## src/rtl/oven_heat_ctrl_pkg.sv

```systemverilog
// Shared oven definitions: controller states, temperature type and the
// default ambient/maximum constants also used by the entry and display stages.
package oven_heat_ctrl_pkg;

   typedef enum logic [1:0] {ST_IDLE, ST_PREHEAT, ST_HOLD} oven_state_e;

   typedef logic [9:0] temp_t;

   localparam int AMBIENT_DEF  = 70;
   localparam int MAX_TEMP_DEF = 550;

   // Constant-only helper: packs a 0..999 value as three BCD digits.
   function automatic logic [11:0] bcd_of(input int v);
      bcd_of = {4'((v / 100) % 10), 4'((v / 10) % 10), 4'(v % 10)};
   endfunction

endpackage

```

## src/rtl/oven_heat_ctrl_bin2bcd_seq.sv

```systemverilog
// Iterative double-dabble: 10-bit binary to three BCD digits, one load cycle
// followed by ten shift cycles; done pulses once the digits are final.
module bin2bcd_seq (
   input  logic       clk,
   input  logic       rst,
   input  logic       load,
   input  logic [9:0] bin,
   output logic [3:0] bcd2,
   output logic [3:0] bcd1,
   output logic [3:0] bcd0,
   output logic       done
);

   logic [9:0]  bin_q;
   logic [11:0] bcd_q;
   logic [11:0] adj;
   logic [3:0]  cnt_q;
   logic        done_q;

   always_comb begin
      adj = bcd_q;
      for (int i = 0; i < 3; i++) begin
         if (bcd_q[4*i +: 4] >= 4'd5) adj[4*i +: 4] = bcd_q[4*i +: 4] + 4'd3;
      end
   end

   always_ff @(posedge clk) begin
      if (rst) begin
         bin_q  <= '0;
         bcd_q  <= '0;
         cnt_q  <= '0;
         done_q <= 1'b0;
      end else if (load) begin
         bin_q  <= bin;
         bcd_q  <= '0;
         cnt_q  <= 4'd10;
         done_q <= 1'b0;
      end else if (cnt_q != 4'd0) begin
         bcd_q  <= {adj[10:0], bin_q[9]};
         bin_q  <= {bin_q[8:0], 1'b0};
         cnt_q  <= cnt_q - 4'd1;
         done_q <= (cnt_q == 4'd1);
      end else begin
         done_q <= 1'b0;
      end
   end

   assign bcd2 = bcd_q[11:8];
   assign bcd1 = bcd_q[7:4];
   assign bcd0 = bcd_q[3:0];
   assign done = done_q;

endmodule

```

## src/rtl/oven_heat_ctrl.sv

```systemverilog
// Oven cavity simulator: preheat ramp, hysteresis hold and passive cooling,
// with registered status and atomically updated BCD digits of the temperature.
module oven_heat_ctrl
   import oven_heat_ctrl_pkg::*;
#(
   parameter int TICK_DIV  = 50_000_000,
   parameter int RAMP_UP   = 5,
   parameter int RAMP_DOWN = 2,
   parameter int AMBIENT   = AMBIENT_DEF,
   parameter int MAX_TEMP  = MAX_TEMP_DEF,
   parameter int HYST      = 10
) (
   input  logic       clk,
   input  logic       rst,
   input  logic [9:0] target_temp,
   input  logic       start,
   input  logic       stop,
   output logic [9:0] cur_temp,
   output logic       heating,
   output logic       at_temp,
   output logic [3:0] cur_hex0,
   output logic [3:0] cur_hex1,
   output logic [3:0] cur_hex2
);

   localparam int              CW      = $clog2(TICK_DIV);
   localparam logic [CW-1:0]   CNT_MAX = CW'(TICK_DIV - 1);
   localparam logic [10:0]     AMB     = 11'(AMBIENT);
   localparam logic [10:0]     TMAX    = 11'(MAX_TEMP);
   localparam logic [10:0]     RU      = 11'(RAMP_UP);
   localparam logic [10:0]     RD      = 11'(RAMP_DOWN);
   localparam logic [10:0]     HY      = 11'(HYST);
   localparam logic [11:0]     AMB_BCD = bcd_of(AMBIENT);

   oven_state_e   state_q, state_d;
   temp_t         cur_q, cur_d, tgt_q, tgt_d;
   logic [CW-1:0] cnt_q;
   logic          heat_q, at_q, tick;
   logic [11:0]   hex_q;
   logic [10:0]   cur_w, tin_w, tgt_w, nxt_w;
   logic [3:0]    d2, d1, d0;
   logic          bcd_done;

   assign tick = (cnt_q == CNT_MAX);

   // start/stop resolve the state first; a coincident tick then applies the
   // resulting state's temperature rule in the same cycle.
   always_comb begin
      state_d = state_q;
      cur_w   = {1'b0, cur_q};
      tin_w   = {1'b0, target_temp};
      tgt_w   = {1'b0, tgt_q};
      nxt_w   = cur_w;
      if (stop) begin
         state_d = ST_IDLE;
      end else if (start) begin
         tgt_w   = (tin_w < AMB) ? AMB : (tin_w > TMAX) ? TMAX : tin_w;
         state_d = (cur_w >= tgt_w) ? ST_HOLD : ST_PREHEAT;
      end
      if (tick) begin
         if (state_d == ST_PREHEAT) begin
            nxt_w = (cur_w + RU >= tgt_w) ? tgt_w : cur_w + RU;
            if (nxt_w == tgt_w) state_d = ST_HOLD;
         end else begin
            nxt_w = (cur_w >= AMB + RD) ? cur_w - RD : AMB;
            if (state_d == ST_HOLD && nxt_w + HY <= tgt_w) state_d = ST_PREHEAT;
         end
      end
      tgt_d = tgt_w[9:0];
      cur_d = nxt_w[9:0];
   end

   always_ff @(posedge clk) begin
      if (rst) begin
         state_q <= ST_IDLE;
         cur_q   <= AMB[9:0];
         tgt_q   <= AMB[9:0];
         cnt_q   <= '0;
         heat_q  <= 1'b0;
         at_q    <= 1'b0;
         hex_q   <= AMB_BCD;
      end else begin
         state_q <= state_d;
         cur_q   <= cur_d;
         tgt_q   <= tgt_d;
         cnt_q   <= tick ? '0 : cnt_q + 1'b1;
         heat_q  <= (state_d == ST_PREHEAT);
         at_q    <= (state_d == ST_HOLD);
         if (bcd_done) hex_q <= {d2, d1, d0};
      end
   end

   // Conversion restarts on the same edge that commits a new temperature.
   bin2bcd_seq u_bcd (
      .clk  (clk),
      .rst  (rst),
      .load (cur_d != cur_q),
      .bin  (cur_d),
      .bcd2 (d2),
      .bcd1 (d1),
      .bcd0 (d0),
      .done (bcd_done)
   );

   assign cur_temp = cur_q;
   assign heating  = heat_q;
   assign at_temp  = at_q;
   assign cur_hex2 = hex_q[11:8];
   assign cur_hex1 = hex_q[7:4];
   assign cur_hex0 = hex_q[3:0];

endmodule
```

## config.mk

```make
export PLATFORM = asap7
export DESIGN_NAME = oven_heat_ctrl
export DESIGN_NICKNAME = d
export VERILOG_FILES = /design/src/rtl/oven_heat_ctrl_pkg.sv /design/src/rtl/oven_heat_ctrl_bin2bcd_seq.sv /design/src/rtl/oven_heat_ctrl.sv
export SDC_FILE = /design/constraint.sdc
export NUM_CORES = 1
export LEC_CHECK = 0
export ABC_AREA = 1
export ABC_CLOCK_PERIOD_IN_PS = 1390
export BUFFER_PORTS_ARGS = -buffer_cell BUFx4_ASAP7_75t_R
export CORE_UTILIZATION = 67
export CORNER = BC
export DETAILED_ROUTE_END_ITERATION = 7
export PLACE_DENSITY = 0.95
export SKIP_CTS_REPAIR_TIMING = 1
export SLEW_MARGIN = 20
export SYNTH_ARGS = -nofsm -noshare
export SYNTH_HDL_FRONTEND = slang
export SYNTH_HIERARCHICAL = 1
export SYNTH_MINIMUM_KEEP_SIZE = 0
export SYNTH_SLANG_ARGS = --single-unit
export TNS_END_PERCENT = 5
```

## constraint.sdc

```tcl
# times in ps, capacitances in fF
create_clock -name clk -period 1390 [get_ports clk]
set_input_delay 208.5 -clock clk [delete_from_list [all_inputs] [get_ports clk]]
set_output_delay 208.5 -clock clk [all_outputs]
set_load 1 [all_outputs]
```

==> results.json <==
{
  "synthAdderAreaFrac": 0.003723,
  "grt_usage": 0.1115,
  "min_period_over_period": 0.4498,
  "gp_congestion": 0.6263,
  "io_pins": 38,
  "syn_inst": 915,
  "path_buf_inv": 3,
  "synth-compound-area-share": 0.2569,
  "skew_ps": 4.487,
  "synthToLayoutAreaGrowth_pct": 5.266,
  "leakage_uw": 0.07316,
  "drc": 0,
  "internal_power_uw": 163.1,
  "finalMaxSlewViolations": 0,
  "dr.pass1.iters": 6,
  "syn_area_um2": 105.7,
  "nets": 942,
  "fill_cells": 703,
  "clockBufferDepth": 2,
  "synth_comb_area_leader": "simple AND/OR/NAND/NOR gates",
  "drive_gt1_frac": 0.2390,
  "slowest_delay_ps": 48,
  "timing.max_slew.rel_slack": 0.5499,
  "setup_viol": 0,
  "reg2reg_depth": 23,
  "first_global_vias": 6857,
  "cpMaxStageDelayCell": "NOR2x1",
  "grt_pass1_wl_mm": 3.108,
  "grt_max_degree": 27,
  "viasPerCell": 7.083,
  "yosysUniqueCellTypes": 40,
  "clkTransAtPathRegs_ps": 23,
  "grt_overflow": 0,
  "die_y_um": 14.56,
  "cp-end-kind": "flop",
  "cap_violations": 0,
  "diodes": 0,
  "drt-total-wl_mm": 1.878,
  "ys_seq_elements": 89,
  "portBuffers": 37,
  "p_seq_frac": 0.436,
  "combinationalPowerShare": 0.298,
  "rsz0062_at_grt": "no",
  "setup_tns_ps": 0,
  "htreeDepth": 3,
  "ant_nets": 0,
  "clock_sinks": 89,
  "clock_power_share": 0.265,
  "fmax_mhz": 1600,
  "cts_tree": "built",
  "cp_common_cell": "NOR2x1",
  "arrival_ps": 674,
  "rows": 46,
  "pre_cts_slack_ps": 710.7,
  "layout_commonest_cell": "INVx1",
  "switching_share": 0.3663,
  "path_max_fanout": 15,
  "root_buffer": "BUFx4",
  "vias": 7260,
  "synth_fp_nets": 929,
  "core-area_um2": 155.6,
  "ys.warnings.count": 33,
  "hp-class": "flop to flop",
  "status": "finished clean",
  "irDropWorstVdd_mv": 1.085,
  "finalHoldViolCount": 0,
  "power.switching_uw": 94.32,
  "post_drt_wl_per_cell_um": 1.832,
  "path_cells": "BUFx4 > NOR2x1 > AOI21x1 > OAI21x1 > NAND3x1 > NOR2x1 > NOR2x1 > OAI21x1 > AOI21x1 > OAI21x1 > NOR2x1 > NOR2x1 > NOR2x1 > NAND3x1 > NAND2x1 > NOR2x1 > NAND2x1 > NOR2x2 > NAND2x2 > INVx4 > NAND2x2 > NOR2x2 > INVx2 > OAI22x1",
  "cp.depth": 24,
  "crit_start": "target_temp[3]",
  "power.density_mw_per_mm2": 2313,
  "synth.yosys.seq_area_share": 0.2454,
  "worstSetupPathType": "primary input to flop",
  "crit_family": "simple AND/OR/NAND/NOR gates",
  "fp.dieW_um": 14.56,
  "post-route-worst-setup-slack_ps": 764.8,
  "start_util": 0.6796,
  "cts_buffers": 9,
  "finish.utilization": 0.7154,
  "worstReg2RegStart": "cur_temp[2]$_SDFF_PP1_",
  "final_cell_mix": "INVx1, NAND2x1, DFFHQNx1",
  "synth_area_per_cell_um2": 0.1156,
  "synthSimpleGateAreaFrac": 0.3534,
  "min-delay-start": "hex_q[4]$_SDFFE_PP1P_",
  "crit_path_start_kind": "primary input",
  "post-dp-hpwl_mm": 1.500,
  "tightest_slew_ps": 144.0,
  "die_area_um2": 212.1,
  "synthXorXnorAreaFrac": 0.03957,
  "clk_latency_ps": 52,
  "crit_required_ps": 1439,
  "initialDrtViolationCount": 121,
  "fin_crit_ps": 625.2,
  "holdPathStages": 1
}
cell families (layout without fill, tap and decap cells):
group / count (synthesis) / in the layout
adder cells (fa/ha/maj): 3 / 3
AND/OR/NAND/NOR: 359 / 359
flip-flops: 89 / 89
buffers and inverters: 195 / 213
XOR/XNOR: 26 / 26
AO/OA/AOI/OAI: 243 / 243
final timing paths:
| check | end | slack [ps] |
|---|---|---|
| max | u_bcd/bcd_q[8]$_SDFFE_PP0P_ | 765 |
| min | hex_q[4]$_SDFFE_PP1P_ | 36 |
| max reg2reg | u_bcd/bcd_q[8]$_SDFFE_PP0P_ | 862 |
| min reg2reg | hex_q[4]$_SDFFE_PP1P_ | 36 |
layer usage:
metal	track usage	vias to the layer above	wire, um
M1	-	2955	-
M4	0.01972	45	153
M7	0	-	0
M5	0.02878	0	40
M3	0.2474	365	996
M6	0	0	0
M2	0.2392	3895	687
cell type report:
type | count | area [um^2] | area share
Clock inverter | 6 | 1.064 | 0.009561
Timing Repair Buffer | 37 | 3.776 | 0.03392
Sequential cell | 89 | 25.95 | 0.2331
Tap cell | 92 | 2.683 | 0.02410
Multi-Input combinational cell | 631 | 69.11 | 0.6208
Inverter | 160 | 7.377 | 0.06627
Clock buffer | 10 | 1.356 | 0.01218
sequential cells by signal, indices dropped and copies added, names as in the netlist:
signal	cells
at_temp	1
cnt_q	26
cur_temp	10
heating	1
hex_q	12
state_q	2
tgt_q	10
u_bcd/bcd_q	12
u_bcd/bin_q	10
u_bcd/cnt_q	4
u_bcd/done	1
power groups by stage:
stage | logic [uW] | clock network [uW] | registers (uW)
6_report | 76.8 | 68.3 | 112
5_1_grt | 80.0 | 71.4 | 113
3_5_place_dp | 76.5 | 0 | 116
4_1_cts | 76.8 | 68.6 | 112
2_1_floorplan | 72.0 | 0 | 114
3_3_place_gp | 75.7 | 0 | 116
cell usage after synthesis:
library cell  number  area [um^2]
NAND3x1           23        3.689
XOR2x1             1       0.1750
AOI22x1            5       0.7290
BUFx3              7       0.6124
AOI21x1           79        9.215
AND2x2            38        3.324
INVx6              1       0.1166
OAI22x1            2       0.2916
AOI211x1           5       0.8748
NOR3x1            19        3.047
OR4x1              9       0.9185
XOR2x2            23        3.689
NOR3x2             2       0.5832
INVx1            146        6.386
AND5x1             3       0.3499
BUFx4f             5       0.5832
AND2x4             2       0.2916
OA21x2            54        5.511
MAJx2              3       0.3937
NAND3x2            4        1.166
DFFHQNx1          89        25.95
NAND2x2           11        1.604
XNOR2x2            2       0.3208
INVx5              1       0.1021
INVx3              3       0.2187
BUFx6f             6       0.8748
NOR2x1            85        7.436
OR2x2              7       0.6124
INVx2              8       0.4666
OAI21x1           63        7.348
INVx4              1      0.08748
AO22x1             3       0.3937
AO21x1            32        2.799
OR3x1              2       0.1750
AND3x1            32        2.799
BUFx2             17        1.239
AND4x1             4       0.4082
NOR2x2            10        1.458
NAND2x1          106        9.273
OR5x1              2       0.2333
metrics by stage:
step / hold slack [ps] / cells / total power, uW / cell area (um^2)
2_1_floorplan: 34.59 / 915 / 186.3 / 105.7
3_3_place_gp: 35.40 / 1009 / 191.9 / 108.9
3_5_place_dp: 35.61 / 1009 / 192.9 / 108.9
4_1_cts: 36.19 / 1025 / 257.7 / 111.3
5_1_grt: 38.08 / 1025 / 264.2 / 111.3
6_report: 36.20 / 1025 / 257.5 / 111.3
worst register-to-register path, delay by kind of cell (launching register included):
kind	cells	stage delay (ps)
simple gates	15	297
buf+inv	2	43
compound gates	6	122
flops	1	64
Power figures use the tool's default switching activity.
